**src/rtl/ctrl_reg_bridge_if.sv**
```systemverilog
// Core-side load/store request and response channel of the control-register bridge.
// The core drives the master modport and the bridge takes the slave modport.
interface ctrl_reg_bridge_if;
  logic        req_valid;
  logic        req_ready;
  logic        req_we;
  logic [31:0] req_addr;
  logic [31:0] req_wdata;
  logic [3:0]  req_wstrb;
  logic        resp_valid;
  logic        resp_ready;
  logic [31:0] resp_rdata;
  logic        resp_err;

  modport master (
    output req_valid, req_we, req_addr, req_wdata, req_wstrb, resp_ready,
    input  req_ready, resp_valid, resp_rdata, resp_err
  );

  modport slave (
    input  req_valid, req_we, req_addr, req_wdata, req_wstrb, resp_ready,
    output req_ready, resp_valid, resp_rdata, resp_err
  );
endinterface

```
**src/rtl/ctrl_reg_bridge.sv**
```systemverilog
// Front-end for the control-register scratch RAM: decodes and range-checks core requests,
// does read-modify-write for byte-strobed stores, and returns one response per request.
module ctrl_reg_bridge #(
  parameter logic [31:0] BASE_ADDR   = 32'h8000_0000,
  parameter int          NUM_WORDS   = 16,
  parameter int          RAM_LATENCY = 1
) (
  input  logic                 clk,
  input  logic                 rstn,
  ctrl_reg_bridge_if.slave     bus,
  output logic                 ram_we,
  output logic [31:0]          ram_addr,
  output logic [31:0]          ram_din,
  input  logic [31:0]          ram_dout
);

  localparam int             CW        = (RAM_LATENCY > 1) ? $clog2(RAM_LATENCY) : 1;
  localparam logic [CW-1:0]  CNT_LAST  = CW'(RAM_LATENCY - 1);
  localparam logic [31:0]    WIN_BYTES = 32'(4 * NUM_WORDS);
  localparam logic [3:0]     IDX_MASK  = 4'(NUM_WORDS - 1);

  typedef enum logic [2:0] {
    ST_IDLE,
    ST_RD,
    ST_WAIT,
    ST_WR,
    ST_RESP
  } state_t;

  state_t state_reg;
  state_t state_next;

  logic          we_reg;
  logic          err_reg;
  logic [3:0]    wstrb_reg;
  logic [3:0]    addr_reg;
  logic [31:0]   din_reg;
  logic [31:0]   rdata_reg;
  logic [CW-1:0] cnt_reg;
  logic          ready_en_reg;

  logic          req_ready_c;
  logic          resp_valid_c;
  logic          ram_we_c;

  // ---------------------------------------------------------------- decode
  logic [31:0] off;
  logic        dec_err;
  logic [3:0]  dec_idx;
  logic        accept;
  logic        store_none;
  logic        store_full;
  logic        cnt_last;
  logic [31:0] merged;

  // Addresses below the base wrap to a huge offset and fail the window test.
  assign off        = bus.req_addr - BASE_ADDR;
  assign dec_err    = (bus.req_addr[1:0] != 2'b00) || (off >= WIN_BYTES);
  assign dec_idx    = off[5:2] & IDX_MASK;
  assign accept     = bus.req_valid && req_ready_c;
  assign store_none = bus.req_we && (bus.req_wstrb == 4'h0);
  assign store_full = bus.req_we && (bus.req_wstrb == 4'hF);
  assign cnt_last   = (cnt_reg == CNT_LAST);

  for (genvar gi = 0; gi < 4; gi++) begin : g_merge
    assign merged[8*gi +: 8] = wstrb_reg[gi] ? din_reg[8*gi +: 8] : ram_dout[8*gi +: 8];
  end

  // ---------------------------------------------------------------- state register
  always_ff @(posedge clk or negedge rstn) begin
    if (!rstn) begin
      state_reg <= ST_IDLE;
    end else begin
      state_reg <= state_next;
    end
  end

  // ---------------------------------------------------------------- next state
  always_comb begin
    state_next = state_reg;
    case (state_reg)
      ST_IDLE: begin
        if (accept) begin
          if (dec_err || store_none) begin
            state_next = ST_RESP;
          end else if (store_full) begin
            state_next = ST_WR;
          end else begin
            state_next = ST_RD;
          end
        end
      end
      ST_RD:   state_next = ST_WAIT;
      ST_WAIT: begin
        if (cnt_last) begin
          state_next = we_reg ? ST_WR : ST_RESP;
        end
      end
      ST_WR:   state_next = ST_RESP;
      ST_RESP: begin
        if (bus.resp_ready) begin
          state_next = ST_IDLE;
        end
      end
      default: state_next = ST_IDLE;
    endcase
  end

  // ---------------------------------------------------------------- outputs
  // ready_en_reg keeps req_ready low until the first edge after reset release.
  always_comb begin
    req_ready_c  = 1'b0;
    resp_valid_c = 1'b0;
    ram_we_c     = 1'b0;
    case (state_reg)
      ST_IDLE: req_ready_c  = ready_en_reg;
      ST_WR:   ram_we_c     = 1'b1;
      ST_RESP: resp_valid_c = 1'b1;
      default: ;
    endcase
  end

  assign bus.req_ready  = req_ready_c;
  assign bus.resp_valid = resp_valid_c;
  assign bus.resp_rdata = rdata_reg;
  assign bus.resp_err   = err_reg;
  assign ram_we         = ram_we_c;
  assign ram_addr       = {28'd0, addr_reg};
  assign ram_din        = din_reg;

  // ---------------------------------------------------------------- datapath
  // din_reg holds the store data and is overwritten with the merged word on a
  // partial store, so WR always drives ram_din straight from it.
  always_ff @(posedge clk or negedge rstn) begin
    if (!rstn) begin
      we_reg       <= 1'b0;
      err_reg      <= 1'b0;
      wstrb_reg    <= 4'h0;
      addr_reg     <= 4'h0;
      din_reg      <= 32'h0;
      rdata_reg    <= 32'h0;
      cnt_reg      <= '0;
      ready_en_reg <= 1'b0;
    end else begin
      ready_en_reg <= 1'b1;
      if (accept) begin
        we_reg    <= bus.req_we;
        err_reg   <= dec_err;
        wstrb_reg <= bus.req_wstrb;
        rdata_reg <= 32'h0;
        cnt_reg   <= '0;
        if (!dec_err && !store_none) begin
          addr_reg <= dec_idx;
        end
        if (!dec_err && bus.req_we) begin
          din_reg <= bus.req_wdata;
        end
      end
      if (state_reg == ST_WAIT) begin
        cnt_reg <= cnt_reg + 1'b1;
        if (cnt_last) begin
          if (we_reg) begin
            din_reg <= merged;
          end else begin
            rdata_reg <= ram_dout;
          end
        end
      end
    end
  end

endmodule

```
**src/flat_wrapper.sv**
```systemverilog
// flat-port wrapper written by rule: the top's interface ports become plain ports
module ctrl_reg_bridge_flat 
#(
  parameter logic [31:0] BASE_ADDR   = 32'h8000_0000,
  parameter int          NUM_WORDS   = 16,
  parameter int          RAM_LATENCY = 1
)
  (clk, rstn, ram_we, ram_addr, ram_din, ram_dout, bus_req_valid, bus_req_we, bus_req_addr, bus_req_wdata, bus_req_wstrb, bus_resp_ready, bus_req_ready, bus_resp_valid, bus_resp_rdata, bus_resp_err);
  ctrl_reg_bridge_if bus_i ();
  input  logic clk;
  input  logic rstn;
  output logic ram_we;
  output logic [31:0] ram_addr;
  output logic [31:0] ram_din;
  input  logic [31:0] ram_dout;
  input wire logic [$bits(bus_i.req_valid)-1:0] bus_req_valid;
  input wire logic [$bits(bus_i.req_we)-1:0] bus_req_we;
  input wire logic [$bits(bus_i.req_addr)-1:0] bus_req_addr;
  input wire logic [$bits(bus_i.req_wdata)-1:0] bus_req_wdata;
  input wire logic [$bits(bus_i.req_wstrb)-1:0] bus_req_wstrb;
  input wire logic [$bits(bus_i.resp_ready)-1:0] bus_resp_ready;
  output wire logic [$bits(bus_i.req_ready)-1:0] bus_req_ready;
  output wire logic [$bits(bus_i.resp_valid)-1:0] bus_resp_valid;
  output wire logic [$bits(bus_i.resp_rdata)-1:0] bus_resp_rdata;
  output wire logic [$bits(bus_i.resp_err)-1:0] bus_resp_err;
  assign bus_i.req_valid = bus_req_valid;
  assign bus_i.req_we = bus_req_we;
  assign bus_i.req_addr = bus_req_addr;
  assign bus_i.req_wdata = bus_req_wdata;
  assign bus_i.req_wstrb = bus_req_wstrb;
  assign bus_i.resp_ready = bus_resp_ready;
  assign bus_req_ready = bus_i.req_ready;
  assign bus_resp_valid = bus_i.resp_valid;
  assign bus_resp_rdata = bus_i.resp_rdata;
  assign bus_resp_err = bus_i.resp_err;
  ctrl_reg_bridge #(.BASE_ADDR(BASE_ADDR), .NUM_WORDS(NUM_WORDS), .RAM_LATENCY(RAM_LATENCY)) u_core (.clk(clk), .rstn(rstn), .bus(bus_i), .ram_we(ram_we), .ram_addr(ram_addr), .ram_din(ram_din), .ram_dout(ram_dout));
endmodule
```
**config.mk**
```make
export PLATFORM = ihp-sg13g2
export DESIGN_NAME = ctrl_reg_bridge_flat
export DESIGN_NICKNAME = d
export VERILOG_FILES = /design/src/rtl/ctrl_reg_bridge_if.sv /design/src/rtl/ctrl_reg_bridge.sv /design/src/flat_wrapper.sv
export SDC_FILE = /design/constraint.sdc
export NUM_CORES = 1
export LEC_CHECK = 0
export BUFFER_PORTS_ARGS = -buffer_cell sg13g2_buf_4
export CAP_MARGIN = 20
export CORE_MARGIN = 24
export CORE_UTILIZATION = 30
export DETAILED_ROUTE_END_ITERATION = 8
export PLACE_DENSITY = 0.55
export RECOVER_POWER = 100
export SLEW_MARGIN = 20
export SYNTH_ARGS = -nofsm -noshare
export SYNTH_HDL_FRONTEND = slang
export SYNTH_SLANG_ARGS = --single-unit
```
**constraint.sdc**
```tcl
create_clock -name clk -period 1.3 [get_ports clk]
set_input_delay 0.065 -clock clk [delete_from_list [all_inputs] [get_ports clk]]
set_output_delay 0.065 -clock clk [all_outputs]
set_load 0.01 [all_outputs]
```
# After elaboration in Yosys (flattened, before gate mapping)

Index checks and enable logic that the tools add are counted.

Register bits after elaboration: 79
Word-level logic and storage cells: 67
Output and inout bits: 100

Equality and inequality tests: 12
$lt $le $gt $ge: 1
Reduce and logical (&&, ||, !) cells: 15
Add/sub/neg operators: 2
Muxes and demuxes: 25

Operators by type and width:

| kind                                                                | count |
|---|---|
| two-way mux 32 bit                                                  | 9 |
| greater-or-equal comparator 32 x 7 -> 1 bit (second input constant) | 1 |
| two-way mux 8 bit                                                   | 4 |
| subtractor 32 bit (second input constant)                           | 1 |
| inequality test 4 bit (second input constant)                       | 4 |
| two-way mux 3 bit                                                   | 5 |
| case mux 3 bit (5 select lines)                                     | 1 |
| equality test 3 x 2 -> 1 bit (second input constant)                | 2 |
| logical AND 1 bit                                                   | 5 |
| two-way mux 1 bit                                                   | 5 |
| equality test 4 bit (second input constant)                         | 1 |
| logical NOT 4 bit                                                   | 1 |
| inequality test 2 bit (second input constant)                       | 2 |
| nonzero test 2 bit                                                  | 2 |
| equality test 3 x 1 -> 1 bit (second input constant)                | 1 |
| equality test 3 bit (second input constant)                         | 1 |
| logical NOT 3 bit                                                   | 1 |
| AND reduction 3 bit                                                 | 1 |
| logical NOT 1 bit                                                   | 2 |
| logical OR 1 bit                                                    | 2 |
| two-way mux 2 bit                                                   | 1 |
| inequality test 2 x 1 -> 1 bit (second input constant)              | 1 |
| AND reduction 2 bit                                                 | 1 |
| adder 1 bit (second input constant)                                 | 1 |

# Longest topological paths before layout

Gate-level depths: netlist of the first run.

Depth in word-level cells: 10
Depth in mapped cells: 7

# Worst setup path after synthesis of the first run

Ideal clock, no wire load.

Kind: register to register
Start: register u_core.state_reg[2]
End: register u_core.din_reg[16], in the netlist u_core.ram_din[16]
Data required time: 1.162 ns
Period minus slack after synthesis: 1.166 ns
Stages on the path, launching flop included: 7
Data arrival time: 1.028 ns
Buffers on the path: 1
Path slack: 0.134 ns
Path through: dfrbpq_1 buf_8 nand2b_2 nor4_2 nand2b_2 nor2b_2 a221oi_1

Word-level cells in the longest chain between the ends: 7

Ends and longest elaborated chain:

| element                | line                   | source |
|---|---|---|
| start, declared        | ctrl_reg_bridge.sv:30  | `state_t state_reg;` |
| start signal, assigned | ctrl_reg_bridge.sv:74  | `state_reg <= state_next;` |
| logical NOT 3 bit      | ctrl_reg_bridge.sv:115 | `case (state_reg)` |
| two-way mux 1 bit      | ctrl_reg_bridge.sv:115 |  |
| logical AND 1 bit      | ctrl_reg_bridge.sv:60  | `assign accept = bus.req_valid && req_ready_c;` |
| two-way mux 32 bit     | ctrl_reg_bridge.sv:146 | `if (accept) begin` |
| two-way mux 32 bit     | ctrl_reg_bridge.sv:162 | `if (we_reg) begin` |
| two-way mux 32 bit     | ctrl_reg_bridge.sv:161 | `if (cnt_last) begin` |
| two-way mux 32 bit     | ctrl_reg_bridge.sv:159 | `if (state_reg == ST_WAIT) begin` |
| end signal, assigned   | ctrl_reg_bridge.sv:156 | `din_reg <= bus.req_wdata;` |
| end signal, assigned   | ctrl_reg_bridge.sv:163 | `din_reg <= merged;` |
| end, declared          | ctrl_reg_bridge.sv:37  | `logic [31:0] din_reg;` |

Several ways; a longest one is shown, not always the timed one.
A chain may end at the register's enable or synchronous reset.

# Final worst setup path of the first run

Start: register u_core.state_reg[2]
End: register u_core.din_reg[28], in the netlist u_core.ram_din[28]

Same word-level chain as after synthesis.

==> summary.md, run 1 <==
| Metric | Value |
|---|---|
| Yosys top cell area share | `57.5%` |
| Outcome | `complete, but fails checks` |
| Leading area contributor after synthesis | `dfrbpq_1` |
| Hold Fails Final Rpt | `0` |
| Critical path capture point type | `flip-flop` |
| Slew @ Worst Pin | `between 0.2 and 0.25 ns` |
| H-tree depth | `4` |
| Rows | `38` |
| Nets | `806` |
| Global-route wire length before repair | `slightly above 30000 microns` |
| Routed WL | `~21000 microns` |
| Core area | `between 20000 and 25000 sq um` |
| Worst hold-check path type | `in2reg` |
| CTS Root Cell | `buf_8` |
| Register area | `3880 sq um` |
| GR Util All Layers | `between 7 and 8%` |
| Fillers | `approximately 1.2k` |
| Worst hold stages | `5` |
| Peak supply drop | `12700 uV` |
| Max-fanout violation count | `1` |
| Reg2reg path depth | `6` |
| Crit-path max FO | `8` |
| Max-slew headroom | `around 90%` |
| Tap Cells | `0` |
| Ys flop type | `dfrbpq_1` |
| Max-cap violations | `0` |
| HPWL reported at the end of detailed placement | `~16000 microns` |
| Vias in the first global route | `~4.2k` |
| DRT iter0 DRCs | `~170` |
| Synthesized area | `6740 sq um` |
| Critical-path cell list | `nor3_2 -> nand4_1 -> nor4_2 -> buf_4 -> a21oi_2 -> a221oi_1` |
| RSZ-0062 raised after global routing | `true` |
| Register bit total from synthesis | `79` |
| GRT overflow | `0` |
| Synthesis Warnings | `1` |
| Largest net degree at the start of global routing | `17` |
| Power Dens Cells | `922 nW/um^2` |
| Final Skew | `roughly 0.0056 ns` |
| Overall power | `roughly 10 mW` |
| Most common cell in the netlist | `dfrbpq_1` |
| Mean Syn Cell Area | `around 17 sq um` |
| RD Place Congestion | `just under 0.6` |
| CTS tree | `done` |
| Antenna violations before repair | `0` |
| Slowest CP cell | `nor4_2` |
| DRT Pass-1 Iters | `5` |
| Dpl ws | `-0.120 ns` |
| Ranking of synthesized cells by area | `dfrbpq_1 (57%), a221oi_1 (6.9%), a21o_1 (6.2%)` |
| Slowest Stage Delay on Critical Path | `~0.21 ns` |
| Fin area | `roughly 11000 sq um` |
| Initial Util | `a little under a third` |
| Final-report max-slew violation count | `0` |
| Finished Core Util | `a little over half` |
| Fin crit share | `between 90 and 100%` |
| IO buf count | `~180` |
| Fmax | `between 700 and 800 MHz` |
| Die W | `roughly 200 microns` |
| DRC | `0` |
| Area after DPL | `between 9000 and 10000 sq um` |
| Failing checks | `fanout limit` |
| Synth cell count leaders | `dfrbpq_1 (79), inv_1 (69), nor2_1 (41)` |
| Routed len/inst | `roughly 29 microns` |
| DIE HEIGHT | `~200 microns` |
| Post-Route Setup TNS | `0 ns` |
| Diodes inserted | `0` |
| Final hold slack | `0.0560 ns` |
| Critical path launch point type | `flip-flop` |
| DR vias | `about 3.6k` |
| Final worst slack | `slightly below 0.05 ns` |
| Antenna-violating nets left | `0` |
| Share of layout cells above drive strength 1 | `roughly 22%` |
| TritonCTS buffer count | `17` |
| Worst skew pair latency | `between 0.2 and 0.3 ns` |
| Via density | `approximately 5.1` |
| Leakage | `around 750 nW` |
| Final Critical Period | `1.25 ns` |
| Post-synth cell types | `28` |
| Post-Place Cells | `600` |
| Reg clk slew, reported paths | `around 0.03 ns` |
| Multi-input combinational cell area | `about 2200 sq um` |
| # IOs | `205` |
| Critical path data arrival time | `approximately 1.4 ns` |
| Gate Count Post-Synth | `around 390` |
| Final instance count without filler cells | `700` |
| Register area share after synthesis | `a little under three fifths` |
| Final setup fails | `0` |
| Synth-to-Final Area Change | `66.2%` |
| Clock sinks | `79` |
| DIE AREA | `roughly 39000 sq um` |
| Req. time, crit path | `approximately 1.5 ns` |
| Clock buffer depth | `2` |
| Worst Setup Path Type | `reg2reg` |
-- cells by family after synthesis --
logic type,after synthesis,share of synthesized area (%)
AOI/OAI and AO/OA,77,14.8
other,2,0.216
muxes,8,2.16
and+or+nand+nor,112,15.0
buffers and inverters,110,10.4
DFF,79,57.5
-- critical path: cells and delay by family, from the launching register on --
kind                   cells  cell delay [ns]
DFF                        1             0.19
AOI/OAI and AO/OA          2             0.24
buffers and inverters      1             0.17
and+or+nand+nor            3             0.50
-- path summary, 6_finish.rpt --
path                                     start                  end  slack [ns]
hold / removal                      bus_req_we  u_core.state_reg[1]        0.06
setup reg to reg           u_core.state_reg[2]   u_core.ram_din[28]        0.05
hold reg to reg            u_core.bus.resp_err  u_core.bus.resp_err        0.29
max in group asynchronous                 rstn   u_core.ram_din[17]        0.19
setup / recovery           u_core.state_reg[2]   u_core.ram_din[28]        0.05
min in group asynchronous                 rstn   u_core.ram_din[30]        0.46
-- layout by cell type (no fill, tap or decap) --
master,n
buf_8,1
o21ai_1,5
nor4_2,2
a21o_1,33
nor3_1,1
nor4_1,8
dlygate4sd3_1,76
dfrbpq_2,3
nor3_2,1
nand3_1,3
buf_16,16
nand2b_2,4
a21oi_2,1
nor2b_2,4
mux2_1,8
a22oi_1,1
or2_1,3
dfrbpq_1,76
and2_1,34
nor2_1,39
buf_4,109
inv_1,70
nor2_2,2
nand4_1,3
buf_2,9
a221oi_1,32
tielo,28
buf_1,104
a21oi_1,5
dlygate4sd2_1,10
tiehi,1
nand2_1,7
and3_1,1
-- report_power, final --
group / total, mW / switching [mW] / internal [mW]
clock network: 2.61 / 0.771 / 1.84
registers: 5.10 / 0.338 / 4.76
logic: 2.60 / 1.26 / 1.34
total: 10.3 / 2.37 / 7.94
-- area by class of cell --
type | count | share of cell area (%)
clock buffers | 17 | 6.69
inverters | 69 | 3.35
flip-flops and latches | 79 | 34.6
repair buffers | 308 | 34.0
clock inverters | 1 | 0.0486
multi-input cells | 197 | 19.4
tie cells | 29 | 1.88
-- layer usage --
layer,track usage (%),routed length [microns],up-vias
Metal5,0,0,-
Metal3,12.3,9890,23
Metal1,-,-,1917
Metal2,16.6,10600,1632
Metal4,0,143,0
-- what timing repair did --
item                                    in CTS  in global routing
hold buffers                                76                  0
resized for setup                            4                  5
pin swaps                                    0                  8
endpoints found under the setup margin      53                 58
hold endpoints to repair                    75                  0
setup buffers                                0                  6
No activity file was read; power rests on OpenSTA's default activity.
==> run 2, diff against run 1 <==
--- a/config.mk
+++ b/config.mk
@@ -10,6 +10,7 @@
 export CORE_MARGIN = 24
 export CORE_UTILIZATION = 30
 export DETAILED_ROUTE_END_ITERATION = 8
+export GPL_TIMING_DRIVEN = 0
 export PLACE_DENSITY = 0.55
 export RECOVER_POWER = 100
 export SLEW_MARGIN = 20
==> summary.md, run 2 (same netlist as run 1, synthesis figures left out) <==
| Metric | Value |
|---|---|
| Critical path launch point type | `flip-flop` |
| Rows | `38 (unchanged)` |
| Antenna-violating nets left | `0 (unchanged)` |
| Via density | `5.13 (+0.47%)` |
| Max-fanout violation count | `1 (unchanged)` |
| Final-report max-slew violation count | `0 (unchanged)` |
| Routed len/inst | `30.5 microns (+3.6%)` |
| GR Util All Layers | `7.63% (+0.50 points)` |
| Worst skew pair latency | `0.29 ns (about the same)` |
| DRT Pass-1 Iters | `4 (-1)` |
| Final setup fails | `0 (unchanged)` |
| Antenna violations before repair | `0 (unchanged)` |
| DIE HEIGHT | `198 microns (unchanged)` |
| Die W | `198 microns (unchanged)` |
| DIE AREA | `39100 sq um (unchanged)` |
| Vias in the first global route | `4324 (+3.7%)` |
| RSZ-0062 raised after global routing | `true` |
| Core area | `21500 sq um (unchanged)` |
| Final worst slack | `0.0418 ns (-0.00645 ns)` |
| Initial Util | `31.3% (unchanged)` |
| # IOs | `205 (unchanged)` |
| Synth-to-Final Area Change | `74.1%` |
| Fillers | `1168 (-2.2%)` |
| Slew @ Worst Pin | `0.281 ns (+0.0431 ns)` |
| IO buf count | `176 (unchanged)` |
| Most frequent cells in the layout | `buf_1 (123), buf_4 (111), dfrbpq_1 (76)` |
| Hold Fails Final Rpt | `0 (unchanged)` |
| Max-cap violations | `0 (unchanged)` |
| Critical path data arrival time | `1.40 ns (about the same)` |
| Leakage | `723 nW (-3.2%)` |
| Peak supply drop | `7150 uV (-44%)` |
| Req. time, crit path | `1.44 ns (about the same)` |
| DRT iter0 DRCs | `180 (+7.1%)` |
| Largest net degree at the start of global routing | `17 (unchanged)` |
| Max-slew headroom | `88.8% (-1.7 points)` |
| Clock buffer depth | `2 (unchanged)` |
| Final Skew | `0.00449 ns (-0.00114 ns)` |
| Multi-input combinational cell area | `2190 sq um (+0.67%)` |
| Crit-path max FO | `8 (unchanged)` |
| Routed WL | `22400 microns (+8.5%)` |
| Logic pwr share | `26.0% (+0.8 points)` |
| Metal4 wire length | `177 microns (+24%)` |
| Final hold slack | `0.0652 ns (+0.00921 ns)` |
| Area after DPL | `9690 sq um (+1.3%)` |
| Final Critical Period | `1.26 ns (+0.00645 ns)` |
| Fin area | `11700 sq um (+4.7%)` |
| CTS tree | `done` |
| Wire length on Metal2 | `11500 microns (+8.5%)` |
| Failing checks | `fanout limit` |
| Finished Core Util | `54.5% (+2.5 points)` |
| Metal3 Wirelength | `10700 microns (+8.3%)` |
| Internal | `7.99 mW (+0.58%)` |
| Worst Setup Path Type | `reg2reg` |
| Tap Cells | `0 (unchanged)` |
| TritonCTS buffer count | `17 (unchanged)` |
| H-tree depth | `4 (unchanged)` |
| Most common cell after layout, fill and taps aside | `buf_1` |
| HPWL reported at the end of detailed placement | `17100 microns (+4.2%)` |
| Share of layout cells above drive strength 1 | `22.9% (+1.2 points)` |
| CTS Root Cell | `buf_8` |
| Post-Route Setup TNS | `0 ns (unchanged)` |
| Net Switching | `2.45 mW (+3.2%)` |
| Dpl ws | `-0.687 ns (-0.567 ns)` |
| Top routing layer used | `Metal4` |
| Diodes inserted | `0 (unchanged)` |
| Worst hold-check path type | `in2reg` |
| Sw frac | `23.5% (+0.45 points)` |
| Power Dens Cells | `890 nW/um^2 (-3.4%)` |
| Reg clk slew, reported paths | `0.03 ns (about the same)` |
| Fin crit share | `96.8% (+0.50 points)` |
| Nets | `839 (+4.1%)` |
| Global-route wire length before repair | `32600 microns (+6.2%)` |
| Outcome | `complete, but fails checks` |
| DRC | `0 (unchanged)` |
| Register area | `3880 sq um (unchanged)` |
| RD Place Congestion | `0.583 (-1.9%)` |
| Clock sinks | `79 (unchanged)` |
| Critical path capture point type | `flip-flop` |
| Clk pwr share | `25.3% (about the same)` |
| Sequential Power Share | `48.7% (-0.7 points)` |
| Fmax | `795 MHz (-0.51%)` |
| DR vias | `3758 (+5.2%)` |
| GRT overflow | `0 (unchanged)` |
-- run 2: cell count changes in the layout (fill, tap and decap cells not counted), sizes merged --
cell         before  now
dlygate4sd2      10   13
dlygate4sd3      76   73
buf             239  272
-- run 2: final timing paths --
kind	startpoint	end	slack, ns	cells past startpoint
max in group asynchronous	rstn	u_core.addr_reg[0]	0.50	4
setup reg to reg	u_core.state_reg[2]	u_core.ram_din[9]	0.04	7
hold / removal	bus_req_we	u_core.state_reg[1]	0.07	5
setup / recovery	u_core.state_reg[2]	u_core.ram_din[9]	0.04	7
hold reg to reg	u_core.ram_din[0]	u_core.ram_din[0]	0.29	2
min in group asynchronous	rstn	u_core.ram_din[8]	0.18	2
-- run 2: metal layers --
layer | up-vias | track usage, %
Metal5 | - | 0
Metal4 | 0 | 0
Metal3 | 31 | 13.1
Metal2 | 1736 | 17.8
Metal1 | 1991 | -
-- run 2: cell type report --
| class | instances | share of cell area, % |
|---|---|---|
| plain buffers | 40 | 3.30 |
| inverters | 69 | 3.20 |
| clock inverters | 1 | 0.0464 |
| repair buffers | 301 | 33.6 |
| tie cells | 29 | 1.79 |
| multi-input cells | 197 | 18.7 |
| flip-flops and latches | 79 | 33.0 |
| clock buffers | 17 | 6.39 |
-- run 2: critical path: stages (launching register included) --
cell and delay, ns:
dfrbpq_2 0.20, nand2b_2 0.14, nor4_2 0.14, buf_2 0.13, nand2b_2 0.09, buf_4 0.12
nor2b_2 0.13, a221oi_1 0.16
-- run 2: what timing repair did --
action | 4_1_cts | 5_1_grt
hold endpoints to repair | 73 | 0
pin swaps | 8 | 7
setup buffers | 27 | 3
hold buffers | 73 | 0
resized for setup | 48 | 6
setup endpoints to repair | 64 | 57
-- run 2: power by group through the flow --
stage          logic [mW]  registers (mW)  clock network, mW
2_1_floorplan        1.03            5.26                  0
3_3_place_gp         2.88            5.14                  0
3_5_place_dp         2.98            5.16                  0
4_1_cts              3.23            5.15               2.69
5_1_grt              2.99            5.16               2.78
6_report             2.71            5.09               2.64
-- run 2: stage by stage --
stage,total power [mW],instances
global placement,8.02,591
finish,10.4,733
CTS,11.1,732
floorplan,6.29,415
global route,10.9,733
detailed placement,8.13,619
